==> config.mk <==
export PLATFORM = asap7
export DESIGN_NAME = line_receiver
export DESIGN_NICKNAME = d
export VERILOG_FILES = /design/src/rtl/usb_phy_pkg.sv /design/src/rtl/usb_sync2.sv /design/src/rtl/line_receiver.sv
export SDC_FILE = /design/constraint.sdc
export NUM_CORES = 1
export LEC_CHECK = 0
export ABC_AREA = 0
export BUFFER_PORTS_ARGS = -buffer_cell BUFx2_ASAP7_75t_R
export CORE_UTILIZATION = 47
export CORNER = TC
export CTS_CLUSTER_SIZE = 24
export DETAILED_ROUTE_END_ITERATION = 8
export PLACE_DENSITY = 0.66
export SLEW_MARGIN = 20
export SYNTH_ARGS = -nofsm -noshare
export SYNTH_HDL_FRONTEND = slang
export SYNTH_SLANG_ARGS = --single-unit
==> constraint.sdc <==
# times in ps, capacitances in fF
create_clock -name i_clk -period 380 [get_ports i_clk]
set_input_delay 57 -clock i_clk [delete_from_list [all_inputs] [get_ports i_clk]]
set_output_delay 57 -clock i_clk [all_outputs]
set_load 0.5 [all_outputs]
==> src/rtl/usb_phy_pkg.sv <==
// -----------------------------------------------------------------------------
// usb_phy_pkg
//   Shared types for the USB PHY receive path.
//   - line_state_t : decoded state of the dp/dn pair for one bit sample
//   - rx_state_t   : receive FSM state (hunting SYNC, in packet, in EOP)
//   - decode_line  : maps raw (dp, dn) plus polarity mode to a line state
// -----------------------------------------------------------------------------
package usb_phy_pkg;

   typedef enum logic [1:0] {
      LS_SE0   = 2'd0,
      LS_DATA0 = 2'd1,
      LS_DATA1 = 2'd2,
      LS_SE1   = 2'd3
   } line_state_t;

   typedef enum logic [1:0] {
      RX_IDLE   = 2'd0,
      RX_ACTIVE = 2'd1,
      RX_EOP    = 2'd2
   } rx_state_t;

   // HS and FS use opposite differential polarity for DATA1/DATA0;
   // single-ended states are polarity independent.
   function automatic line_state_t decode_line(input logic dp, input logic dn,
                                               input logic hs);
      line_state_t ls;
      case ({dp, dn})
         2'b00:   ls = LS_SE0;
         2'b11:   ls = LS_SE1;
         2'b10:   ls = hs ? LS_DATA1 : LS_DATA0;
         default: ls = hs ? LS_DATA0 : LS_DATA1;
      endcase
      return ls;
   endfunction

endpackage

==> src/rtl/usb_sync2.sv <==
// -----------------------------------------------------------------------------
// usb_sync2
//   Two-flop synchronizer for one asynchronous pad input.
//   Ports:
//     i_clk   : destination clock
//     i_rst_n : async active-low reset, clears both stages
//     i_d     : asynchronous input
//     o_q     : synchronized output (stage 2)
// -----------------------------------------------------------------------------
module usb_sync2 (
   input  logic i_clk,
   input  logic i_rst_n,
   input  logic i_d,
   output logic o_q
);

   logic stage1;

   // NOTE: non-blocking assignments make the two stages shift one per clock;
   // blocking ones would collapse them into a single flop.
   always_ff @(posedge i_clk or negedge i_rst_n) begin
      if (!i_rst_n) begin
         stage1 <= 1'b0;
         o_q    <= 1'b0;
      end else begin
         stage1 <= i_d;
         o_q    <= stage1;
      end
   end

endmodule

==> src/rtl/line_receiver.sv <==
// -----------------------------------------------------------------------------
// line_receiver
//   Receive-side line decoder between the pads and the NRZI decode path.
//   Synchronizes dp/dn, decodes one line state per bit strobe, hunts for SYNC,
//   forwards packet bits, recognises EOP and aborts on line errors.
//   Ports:
//     i_clk, i_rst_n   : clock, async active-low reset
//     i_dp, i_dn       : raw pad inputs (asynchronous)
//     i_bit_en         : one-cycle strobe per bit time
//     i_hs_mode        : 1 = HS polarity, 0 = FS polarity (sampled with the bit)
//     i_rx_enable      : 0 forces IDLE silently (tie to ~oe of our driver)
//     o_nrzi_data/o_nrzi_valid : forwarded NRZI bit and its qualifier
//     o_packet_start   : pulse when SYNC matched
//     o_packet_end     : pulse when a valid EOP completed
//     o_rx_active      : high from packet start until end/abort
//     o_rx_error       : pulse on line error (packet aborted)
//     o_line_state     : decoded line state of the last bit sample
// -----------------------------------------------------------------------------
module line_receiver
   import usb_phy_pkg::*;
#(
   parameter int                  SYNC_LEN     = 8,
   parameter logic [SYNC_LEN-1:0] SYNC_NRZI    = 8'b01010100,
   parameter int                  EOP_SE0_BITS = 2,
   parameter int                  MAX_BITS     = 8192,
   parameter int                  CNT_W        = $clog2(MAX_BITS+1)
)(
   input  logic       i_clk,
   input  logic       i_rst_n,
   input  logic       i_dp,
   input  logic       i_dn,
   input  logic       i_bit_en,
   input  logic       i_hs_mode,
   input  logic       i_rx_enable,
   output logic       o_nrzi_data,
   output logic       o_nrzi_valid,
   output logic       o_packet_start,
   output logic       o_packet_end,
   output logic       o_rx_active,
   output logic       o_rx_error,
   output logic [1:0] o_line_state
);

   localparam int SE0_W = $clog2(EOP_SE0_BITS+1);

   logic                dp_s, dn_s;
   line_state_t         ls;
   logic                ls_data;
   logic                ls_bit;
   logic [SYNC_LEN-1:0] sr_next;

   rx_state_t           state;
   logic [SYNC_LEN-1:0] sync_sr;
   logic [CNT_W-1:0]    bit_cnt;
   logic [SE0_W-1:0]    se0_cnt;

   usb_sync2 u_sync_dp (.i_clk(i_clk), .i_rst_n(i_rst_n), .i_d(i_dp), .o_q(dp_s));
   usb_sync2 u_sync_dn (.i_clk(i_clk), .i_rst_n(i_rst_n), .i_d(i_dn), .o_q(dn_s));

   assign ls      = decode_line(dp_s, dn_s, i_hs_mode);
   assign ls_data = (ls == LS_DATA0) || (ls == LS_DATA1);
   assign ls_bit  = (ls == LS_DATA1);
   // Newest bit enters at the LSB so the oldest SYNC bit ends up at the MSB.
   assign sr_next = {sync_sr[SYNC_LEN-2:0], ls_bit};

   always_ff @(posedge i_clk or negedge i_rst_n) begin
      if (!i_rst_n) begin
         state          <= RX_IDLE;
         sync_sr        <= '0;
         bit_cnt        <= '0;
         se0_cnt        <= '0;
         o_nrzi_data    <= 1'b0;
         o_nrzi_valid   <= 1'b0;
         o_packet_start <= 1'b0;
         o_packet_end   <= 1'b0;
         o_rx_active    <= 1'b0;
         o_rx_error     <= 1'b0;
         o_line_state   <= LS_SE0;
      end else begin
         // Pulses default low so each one lasts exactly one cycle.
         o_nrzi_valid   <= 1'b0;
         o_packet_start <= 1'b0;
         o_packet_end   <= 1'b0;
         o_rx_error     <= 1'b0;

         if (i_bit_en) o_line_state <= ls;

         if (!i_rx_enable) begin
            // Our own driver owns the line: abort silently, no end/error pulse.
            state       <= RX_IDLE;
            sync_sr     <= '0;
            o_rx_active <= 1'b0;
         end else if (i_bit_en) begin
            case (state)
               RX_IDLE: begin
                  if (ls_data) begin
                     sync_sr <= sr_next;
                     if (sr_next == SYNC_NRZI) begin
                        o_packet_start <= 1'b1;
                        o_rx_active    <= 1'b1;
                        bit_cnt        <= '0;
                        state          <= RX_ACTIVE;
                     end
                  end else begin
                     sync_sr <= '0;
                  end
               end
               RX_ACTIVE: begin
                  if (ls_data) begin
                     if (bit_cnt == CNT_W'(MAX_BITS)) begin
                        // Overlong packet: drop this bit and abort.
                        o_rx_error  <= 1'b1;
                        o_rx_active <= 1'b0;
                        sync_sr     <= '0;
                        state       <= RX_IDLE;
                     end else begin
                        o_nrzi_data  <= ls_bit;
                        o_nrzi_valid <= 1'b1;
                        bit_cnt      <= bit_cnt + CNT_W'(1);
                     end
                  end else if (ls == LS_SE0) begin
                     se0_cnt <= SE0_W'(1);
                     state   <= RX_EOP;
                  end else begin
                     o_rx_error  <= 1'b1;
                     o_rx_active <= 1'b0;
                     sync_sr     <= '0;
                     state       <= RX_IDLE;
                  end
               end
               RX_EOP: begin
                  if (ls == LS_SE0) begin
                     if (se0_cnt != SE0_W'(EOP_SE0_BITS)) se0_cnt <= se0_cnt + SE0_W'(1);
                  end else begin
                     // Any non-SE0 ends the packet; only a long-enough SE0 run
                     // followed by a data state is a valid EOP.
                     if (ls_data && (se0_cnt >= SE0_W'(EOP_SE0_BITS)))
                        o_packet_end <= 1'b1;
                     else
                        o_rx_error   <= 1'b1;
                     o_rx_active <= 1'b0;
                     sync_sr     <= '0;
                     state       <= RX_IDLE;
                  end
               end
               default: begin
                  o_rx_active <= 1'b0;
                  sync_sr     <= '0;
                  state       <= RX_IDLE;
               end
            endcase
         end
      end
   end

endmodule
==> results of run 1 <==
==> cell usage in the layout, fill, tap and decap left out, types with 7 or more instances in the layout <==
master,netlist,final
DFFASRHQNx1,37,37
TIEHIx1,1,37
INVx1,29,29
BUFx2,6,24
AO21x1,18,18
AND3x1,14,14
NAND2x1,12,12
AND2x2,9,9
AOI21x1,8,8
OA211x2,8,8
OR3x1,7,7
OAI21x1,7,7
OAI22x1,7,7
==> final cells by class <==
cell class                 count  area, um^2
inverter                      29        1.27
multi-input combinational    129        13.3
tap                           56        1.63
sequential                    37        14.0
clock buffer                   8       0.583
timing repair buffer          22        1.69
fill                         323        25.1
tie                           37        1.62
==> path summary, 6_finish.rpt <==
kind                                       start                to  slack, ps
worst max register to register        bit_cnt[3]       bit_cnt[12]         30
worst min register to register  u_sync_dn.stage1     u_sync_dn.o_q         43
max in group asynchronous                i_rst_n        bit_cnt[8]        316
worst max-delay path                  bit_cnt[3]       bit_cnt[12]         30
min in group asynchronous                i_rst_n        sync_sr[5]         30
worst min-delay path                        i_dn  u_sync_dn.stage1         17
==> cells by family (layout without fill, tap and decap cells) <==
kind of cell           after synthesis  in the layout  share of synthesized area (%)
XOR/XNOR                             1              1                          0.552
AO/OA/AOI/OAI                       59             59                           23.3
buffers and inverters               35             59                           5.87
AND/OR/NAND/NOR                     69             69                           21.9
flip-flops                          37             37                           48.3
other                                1             37                          0.151
==> layer usage <==
metal / GRT usage, % / vias up / wire (um)
M7: 0 / - / 0
M6: 0 / 0 / 0
M5: 2.12 / 0 / 12
M4: 2.25 / 14 / 35
M3: 12.6 / 84 / 241
M2: 15.8 / 1148 / 215
M1: - / 789 / -
==> state kept, by name (all words and copies together), names as in the netlist, 2 cells and up <==
| register | cells |
|---|---|
| state | 2 |
| bit_cnt | 14 |
| se0_cnt | 2 |
| o_line_state | 2 |
| sync_sr | 7 |
==> worst register-to-register path: cells and delay by family (launching register included) <==
family             cells  stage delay, ps
and+or+nand+nor        5             246
AOI/OAI and AO/OA      1              15
DFF                    1              74
==> metrics by stage <==
step / hold slack [ps] / worst slack (ps) / instances / area [um^2] / power (uW)
4_1_cts: 15.2 / 30.3 / 318 / 34.1 / 161
3_5_place_dp: 47.4 / 35.6 / 308 / 33.4 / 106
6_report: 16.6 / 29.6 / 318 / 34.1 / 160
3_3_place_gp: 46.8 / 39.3 / 308 / 33.4 / 105
2_1_floorplan: 35.8 / 33.8 / 238 / 30.6 / 99.0
5_1_grt: 12.4 / 20.8 / 318 / 34.1 / 166
==> synth_stat cells <==
master,count
AND2x2,9
AND3x1,14
AND3x2,1
AND4x1,5
AND5x1,3
AO21x1,18
AO221x1,1
AO32x1,1
AOI211x1,2
AOI21x1,8
AOI22x1,1
BUFx2,6
DFFASRHQNx1,37
INVx1,29
NAND2x1,12
NOR2x1,6
OA211x2,8
OA21x2,5
OA31x2,1
OAI21x1,7
OAI22x1,7
OR2x2,4
OR3x1,7
OR3x2,1
OR4x1,5
OR4x2,1
OR5x1,1
TIEHIx1,1
XNOR2x2,1
==> report_power, final <==
group	internal [uW]	switching (uW)
logic	6.84	13.1
clock network	21.1	35.6
registers	81.5	1.75
total	109	50.4
==> flow_metrics.env, run 1 <==
export IMPL_gp_congestion=0.521
export IMPL_clock_latency_ps=52
export IMPL_cp_arrival_ps=386
export IMPL_yosys_area_top_type="DFFASRHQNx1"
export IMPL_dieArea_um2=97.3
export IMPL_vias_per_cell=6.40
export IMPL_num_io_pins=15
export IMPL_grt_pass1_wl_um=833
export IMPL_synth_area_top_cells="DFFASRHQNx1 48%, AO21x1 5.4%, INVx1 4.4%"
export IMPL_dp_hpwl_um=368
export IMPL_syn_area_um2=29.1
export IMPL_tightestPinTransition_ps=161
export IMPL_period_share_pct=92.2
export IMPL_crit_fanout=6
export IMPL_hold_viol_final=0
export IMPL_avgSynthCellArea_um2=0.144
export IMPL_row_count=28
export IMPL_min_path_type="primary input to flop"
export IMPL_die_x_um=9.86
export IMPL_max_cap_violations=0
export IMPL_gr_usage_all_layers_pct=6.67
export IMPL_synth_cells=202
export IMPL_critical_path_top_delay_family="simple AND/OR/NAND/NOR gates"
export IMPL_grt_max_degree=38
export IMPL_outcome="complete, no violations"
export IMPL_diodes=0
export IMPL_drc=0
export IMPL_setup_worst_path_end_class="flop"
export IMPL_syn_to_final_growth_pct=17.4
export IMPL_cellLeakagePower_uw=0.0240
export IMPL_clockBufferDepth=2
export IMPL_htreeDepth=2
export IMPL_cts_tree="done"
export IMPL_coreArea_um2=59.2
export IMPL_cp_depth=6
export IMPL_wl_per_cell_um=1.58
export IMPL_synth_seq_cells=37
export IMPL_ys_warn_count=1
export IMPL_rsz0062_at_grt="false"
export IMPL_ys_types=29
export IMPL_cts_resized=0
export IMPL_tns_ps=0
export IMPL_yosysSeqAreaShare_pct=48.3
export IMPL_nets=268
export IMPL_critPathLaunchType="flop"
export IMPL_final_layout_size_suffix_gt1_share_pct=23.3
export IMPL_path_clk_slew_ps=32
export IMPL_ir_worst_vdd_mv=1.09
export IMPL_cts_buffers_inserted=5
export IMPL_power_density_nw_per_um2=4690
export IMPL_cts_root_buffer="BUFx2"
export IMPL_crit_buf_inv=0
export IMPL_grt_pass1_vias=1806
export IMPL_max_freq_mhz=2850
export IMPL_cts_hold_buf=2
export IMPL_setup_viol_count_final=0
export IMPL_drt_iter0_drc=29
export IMPL_utilization_pct=57.6
export IMPL_max_stage_delay_ps=74
export IMPL_postRouteAntennaNets=0
export IMPL_vias=2035
export IMPL_fin_skew_ps=4.42
export IMPL_start_util_pct=49.1
export IMPL_required_ps=416
export IMPL_clock_sinks=37
export IMPL_worstSetupPathType="flop to flop"
export IMPL_relSlewSlack_pct=49.8
export IMPL_crit_path_frequent_cell="OR4x1"
export IMPL_dieHeight_um=9.86
export IMPL_fin_crit_ps=350
export IMPL_critPathSlowestCell="DFFASRHQNx1"
export IMPL_worstHoldPathCells=2
export IMPL_first_pass_iters=2
export IMPL_synth_top_area_share_pct=48.3
export IMPL_worstPathCellList="OR4x2 > OR4x1 > OR3x2 > OR4x1 > OAI21x1 > AND3x2"
export IMPL_slew_viol_final=0
export IMPL_cts_setup_buffers=0
export IMPL_reg2reg_depth=6
export IMPL_port_buffers=14
export IMPL_totalWireLength_um=504
export IMPL_overflow=0
Power figures use the tool's default switching activity.
==> inputs of run 2 (changes only) <==
--- a/config.mk
+++ b/config.mk
@@ -7,11 +7,15 @@
 export LEC_CHECK = 0
 export ABC_AREA = 0
 export BUFFER_PORTS_ARGS = -buffer_cell BUFx2_ASAP7_75t_R
+export CELL_PAD_IN_SITES_DETAIL_PLACEMENT = 1
+export CELL_PAD_IN_SITES_GLOBAL_PLACEMENT = 1
+export CORE_MARGIN = 1
 export CORE_UTILIZATION = 47
 export CORNER = TC
 export CTS_CLUSTER_SIZE = 24
 export DETAILED_ROUTE_END_ITERATION = 8
-export PLACE_DENSITY = 0.66
+export MAX_ROUTING_LAYER = M5
+export PLACE_DENSITY_LB_ADDON = 0.1
 export SLEW_MARGIN = 20
 export SYNTH_ARGS = -nofsm -noshare
 export SYNTH_HDL_FRONTEND = slang
==> run 2 against run 1 <==
Compared with the run above: wire length up 7.7%; sequential cell count unchanged; hold slack worse by 0.11 ps; sequential share of layout area down 0.19 points; worst setup slack worse by 3.6 ps; global-route usage up 2.7 points; critical path depth unchanged; sequential power up 0.6%; clock power up 42%; combinational power down 5%; register-to-register slack worse by 4 ps; non-clock buffer count down 2; critical path type unchanged; largest cell class unchanged; largest power group unchanged.
==> flow_metrics.env, run 2 (synthesis gave the netlist of run 1 again) <==
export IMPL_outcome="complete, no violations"
export IMPL_totalWireLength_um=543
export IMPL_start_util_pct=49.1
export IMPL_regArea_um2=14.0
export IMPL_dr_wl_m4_um=44
export IMPL_nets=266
export IMPL_port_buffers=14
export IMPL_crit_fanout=6
export IMPL_setup_viol_count_final=0
export IMPL_tightestPinTransition_ps=164
export IMPL_slew_viol_final=0
export IMPL_postRouteAntennaNets=0
export IMPL_clockBufferDepth=2
export IMPL_layout_common_cells="37 x DFFASRHQNx1, 37 x TIEHIx1, 29 x INVx1, 21 x BUFx2, 18 x AO21x1"
export IMPL_clock_latency_ps=53
export IMPL_gp_congestion=0.562
export IMPL_drc=0
export IMPL_path_clk_slew_ps=35
export IMPL_min_from="i_dp"
export IMPL_multiInputGateArea_um2=13.3
export IMPL_reg_top3="bit_cnt (14), sync_sr (7)"
export IMPL_worstSetupPathType="flop to flop"
export IMPL_reg2reg_to="bit_cnt[12]"
export IMPL_grt_pass1_wl_um=897
export IMPL_diodes=0
export IMPL_syn_to_final_growth_pct=17.9
export IMPL_placed_cells=306
export IMPL_overflow=0
export IMPL_coreArea_um2=59.2
export IMPL_m3_length_um=277
export IMPL_period_share_pct=93.2
export IMPL_hold_viol_final=0
export IMPL_num_io_pins=15
export IMPL_first_pass_iters=4
export IMPL_tns_ps=0
export IMPL_dieHeight_um=9.86
export IMPL_power_density_nw_per_um2=5340
export IMPL_htreeDepth=2
export IMPL_cellLeakagePower_uw=0.0244
export IMPL_rrSetupSlack_ps=26
export IMPL_clock_sinks=37
export IMPL_dp_hpwl_um=397
export IMPL_grt_max_degree=38
export IMPL_vias_per_cell=6.42
export IMPL_reg2reg_depth=6
export IMPL_required_ps=416
export IMPL_gr_usage_all_layers_pct=9.32
export IMPL_ir_worst_vdd_mv=1.58
export IMPL_grt_pass1_vias=1911
export IMPL_fin_crit_ps=354
export IMPL_setup_worst_path_end_class="flop"
export IMPL_fin_skew_ps=5.61
export IMPL_cts_root_buffer="BUFx2"
export IMPL_min_path_type="primary input to flop"
export IMPL_critPathCapture="bit_cnt[12]"
export IMPL_fillers=442
export IMPL_die_x_um=9.86
export IMPL_max_cap_violations=0
export IMPL_vias=2028
export IMPL_largest_register_ffs=14
export IMPL_critPathLaunch="bit_cnt[3]"
export IMPL_wl_per_cell_um=1.72
export IMPL_row_count=28
export IMPL_max_freq_mhz=2830
export IMPL_m2Wirelength_um=211
export IMPL_cts_buffers_inserted=5
export IMPL_final_layout_size_suffix_gt1_share_pct=22.7
export IMPL_relSlewSlack_pct=48.9
export IMPL_cp_arrival_ps=390
export IMPL_drt_iter0_drc=35
export IMPL_cts_tree="done"
export IMPL_worstHoldPathCells=2
export IMPL_cts_setup_buffers=0
export IMPL_rsz0062_at_grt="false"
export IMPL_r2r_start="bit_cnt[3]"
export IMPL_critPathLaunchType="flop"
export IMPL_final_cells=316
export IMPL_largest_register="bit_cnt"
export IMPL_dieArea_um2=97.3
==> run 2: power by group <==
part           internal [uW]  switching [uW]
clock                   41.9            38.5
combinational           6.45            12.5
sequential              81.4            2.31
==> run 2: timing repair <==
action                    4_1_cts  5_1_grt
hold endpoints to repair        2        0
resized for setup               0        0
hold buffers                    2        0
==> run 2: how the worst min path moves through the flow <==
stage / end / slack [ps]
finish: u_sync_dp.stage1 / 17
global route: u_sync_dp.stage1 / 13
CTS: u_sync_dp.stage1 / 15
detailed placement: u_sync_dp.o_q / 49
global placement: u_sync_dn.o_q / 47
floorplan: bit_cnt[0] / 36
==> run 2: layout make-up <==
| class | instances | area share (%) |
|---|---|---|
| clock buffers | 8 | 2.68 |
| inverters | 29 | 3.70 |
| multi-input cells | 129 | 38.8 |
| flip-flops and latches | 37 | 40.9 |
| well taps | 56 | 4.77 |
| tie cells | 37 | 4.72 |
| repair buffers | 20 | 4.43 |
==> run 2: worst max-delay path, cell delays in order, from the launching register on <==
cell and delay, ps:
DFFASRHQNx1 74, OR4x2 60, OR4x1 56, OR3x2 50
OR4x1 49, OAI21x1 15, AND3x2 31
==> run 2: through the flow <==
| step | util, % | instance area, um^2 | hold slack (ps) | setup WS [ps] | power [uW] |
|---|---|---|---|---|---|
| after floorplan | - | 30.6 | 35.8 | 33.8 | 99.0 |
| after global placement | 56.1 | 33.2 | 46.7 | 38.8 | 105 |
| after detailed placement | 56.1 | 33.2 | 48.6 | 34.4 | 105 |
| after CTS | 57.9 | 34.3 | 15.0 | 28.2 | 184 |
| after global routing | 57.9 | 34.3 | 13.2 | 19.7 | 188 |
| final | 57.9 | 34.3 | 16.5 | 26.0 | 183 |
==> run 2: per-layer routing <==
metal	share of wire (%)	global-route usage, %
M7	0	-
M6	0	-
M5	1.7	1.69
M4	8.1	2.08
M3	51	14.3
M2	39	16.7
==> inputs of run 3 (changes only) <==
--- a/config.mk
+++ b/config.mk
@@ -19,4 +19,6 @@
 export SLEW_MARGIN = 20
 export SYNTH_ARGS = -nofsm -noshare
 export SYNTH_HDL_FRONTEND = slang
+export SYNTH_HIERARCHICAL = 1
+export SYNTH_MINIMUM_KEEP_SIZE = 0
 export SYNTH_SLANG_ARGS = --single-unit
==> run 3 against run 2 <==
Compared with the run above: critical path depth increased by 1; utilization decreased by 2.7 points; wire length decreased by 6.3%; count of clock-buffer cells in the layout fell by 1; largest power group unchanged; area after synthesis is 2.7% higher; highest routed layer unchanged; sequential power shrank 0.5%; cell area about the same; critical path type unchanged; sequential cell count unchanged; worst setup slack better by 32 ps; critical endpoint is now bit_cnt[6]; first-iteration DRC count fell by 14%.
==> flow_metrics.env, run 3 <==
export IMPL_syn_to_final_growth_pct=14.9
export IMPL_rsz0062_at_grt="false"
export IMPL_totalWireLength_um=509
export IMPL_reg2reg_to="bit_cnt[6]"
export IMPL_drt_iter0_drc=30
export IMPL_layout_setup_ws_ps=58.1
export IMPL_ir_worst_vdd_mv=1.04
export IMPL_dieHeight_um=9.97
export IMPL_relSlewSlack_pct=51.0
export IMPL_htreeDepth=2
export IMPL_clockBufferDepth=2
export IMPL_clock_latency_ps=53
export IMPL_tns_ps=0
export IMPL_holdPathEnd="u_sync_dn/stage1"
export IMPL_start_util_pct=48.0
export IMPL_port_buffers=14
export IMPL_final_layout_size_suffix_gt1_share_pct=27.7
export IMPL_r2r_start="state[1]"
export IMPL_yosysSeqAreaShare_pct=47.0
export IMPL_vias_per_cell=6.14
export IMPL_critPathLaunchType="flop"
export IMPL_nets=263
export IMPL_gr_usage_all_layers_pct=8.81
export IMPL_postRouteAntennaNets=0
export IMPL_fin_crit_ps=322
export IMPL_cts_setup_buffers=0
export IMPL_power_density_nw_per_um2=4800
export IMPL_ys_warn_count=34
export IMPL_num_io_pins=15
export IMPL_yosys_area_top_type="DFFASRHQNx1"
export IMPL_rrSetupSlack_ps=58
export IMPL_critPathLaunch="state[1]"
export IMPL_cts_resized=0
export IMPL_cts_tree="done"
export IMPL_async_flop_share_pct=100
export IMPL_synth_common_cells="37 x DFFASRHQNx1, 29 x INVx1, 13 x NOR2x1, 12 x OA21x2, 10 x AND2x2"
export IMPL_ys_types=33
export IMPL_synth_area_top_cells="DFFASRHQNx1 47%, INVx1 4.3%, OA21x2 4.1%"
export IMPL_synth_top_area_share_pct=47.0
export IMPL_reg2reg_depth=7
export IMPL_avgSynthCellArea_um2=0.146
export IMPL_cellLeakagePower_uw=0.0243
export IMPL_gp_congestion=0.559
export IMPL_first_pass_iters=3
export IMPL_required_ps=415
export IMPL_setup_viol_count_final=0
export IMPL_grt_pass1_wl_um=848
export IMPL_grt_pass1_vias=1832
export IMPL_utilization_pct=55.2
export IMPL_synth_main_ff_cell="DFFASRHQNx1"
export IMPL_largest_register="bit_cnt"
export IMPL_grt_max_degree=38
export IMPL_max_freq_mhz=3110
export IMPL_wl_per_cell_um=1.62
export IMPL_vias=1927
export IMPL_max_cap_violations=0
export IMPL_dieArea_um2=99.4
export IMPL_hold_viol_final=0
export IMPL_outcome="complete, no violations"
export IMPL_die_x_um=9.97
export IMPL_drc=0
export IMPL_period_share_pct=84.7
export IMPL_worstHoldPathCells=2
export IMPL_layout_common_cells="37 x DFFASRHQNx1, 37 x TIEHIx1, 29 x INVx1, 22 x BUFx2, 13 x NOR2x1"
export IMPL_synth_cells=204
export IMPL_cp_arrival_ps=357
export IMPL_syn_area_um2=29.8
export IMPL_setup_worst_path_end_class="flop"
export IMPL_tightestPinTransition_ps=157
export IMPL_regArea_um2=14.0
export IMPL_min_from="i_dn"
export IMPL_row_count=29
export IMPL_holdWs_ps=17.1
export IMPL_dp_slack_ps=65.4
export IMPL_dp_hpwl_um=381
export IMPL_fillers=452
export IMPL_cts_buffers_inserted=5
export IMPL_cts_root_buffer="BUFx2"
export IMPL_m3_length_um=253
export IMPL_synth_seq_cells=37
export IMPL_slew_viol_final=0
export IMPL_fin_skew_ps=5.06
export IMPL_multiInputGateArea_um2=13.4
export IMPL_diodes=0
export IMPL_min_path_type="primary input to flop"
export IMPL_crit_fanout=12
export IMPL_synth_most_common_cell="DFFASRHQNx1"
export IMPL_clock_sinks=37
export IMPL_largest_register_ffs=14
export IMPL_coreArea_um2=62.2
export IMPL_reg_top3="bit_cnt (14), sync_sr (7)"
export IMPL_path_clk_slew_ps=35
export IMPL_dr_max_layer_used="M5"
export IMPL_dr_wl_m4_um=27
export IMPL_worstSetupPathType="flop to flop"
export IMPL_overflow=0
export IMPL_m2Wirelength_um=217
==> run 3: cell types whose count changed after synthesis, moves of 4 or more <==
cell,change
NOR2x1,+7
XNOR2x1,+5
AO21x1,-9
AND3x1,-7
INVx3,+4
OA21x2,+7
NAND2x1,-7
==> run 3: layout make-up <==
class                           instances  share of cell area, %
Tap cell                               58                   4.93
Clock buffer                            7                   1.79
Inverter                               33                   4.55
Sequential cell                        37                   40.9
Multi-Input combinational cell        123                   38.9
Timing Repair Buffer                   19                   4.17
Tie cell                               37                   4.72
==> run 3: report_power, final <==
part	internal, uW	total, uW	switching (uW)
Sequential	80.9	83.3	2.40
Clock	24.8	61.6	36.8
Combinational	6.48	19.9	13.4
Total	112	165	52.5
==> run 3: logic make-up (layout without fill, tap and decap cells) <==
group / Yosys count / after routing / share of synthesized area, %
AO/OA/AOI/OAI: 50 / 50 / 19.3
buffers and inverters: 41 / 59 / 7.82
other: 3 / 37 / 0.440
XOR/XNOR: 8 / 8 / 4.54
AND/OR/NAND/NOR: 65 / 65 / 20.9
flip-flops: 37 / 37 / 47.0
==> run 3: layer usage <==
| layer | vias up | GRT usage [%] |
|---|---|---|
| M7 | - | - |
| M3 | 66 | 13.1 |
| M4 | 16 | 2.26 |
| M1 | 742 | - |
| M6 | 0 | - |
| M5 | 0 | 1.67 |
| M2 | 1103 | 16.0 |
==> run 3: how the worst max path moves through the flow <==
stage | end | cells after the start
CTS | bit_cnt[6] | 7
finish | bit_cnt[6] | 7
global placement | bit_cnt[3] | 7
detailed placement | bit_cnt[3] | 7
floorplan | bit_cnt[12] | 8
global route | bit_cnt[6] | 7
==> run 3: through the flow <==
stage | std cells | power (uW) | area (um^2)
after floorplan | 238 | 99.8 | 31.3
after global placement | 305 | 105 | 33.5
after detailed placement | 305 | 106 | 33.5
after CTS | 314 | 166 | 34.3
after global routing | 314 | 172 | 34.3
final | 314 | 165 | 34.3
==> run 3: what timing repair did <==
action / 4_1_cts / 5_1_grt
hold buffers: 2 / 0
hold endpoints to repair: 2 / 0
setup endpoints to repair: 0 / 0
==> run 3: critical path, stage by stage, from the launching register on <==
cell         delay (ps)
DFFASRHQNx1          97
INVx1                32
OR4x1                43
AOI21x1              18
BUFx3                31
OA21x2               33
AO21x1               21
OA211x2              26
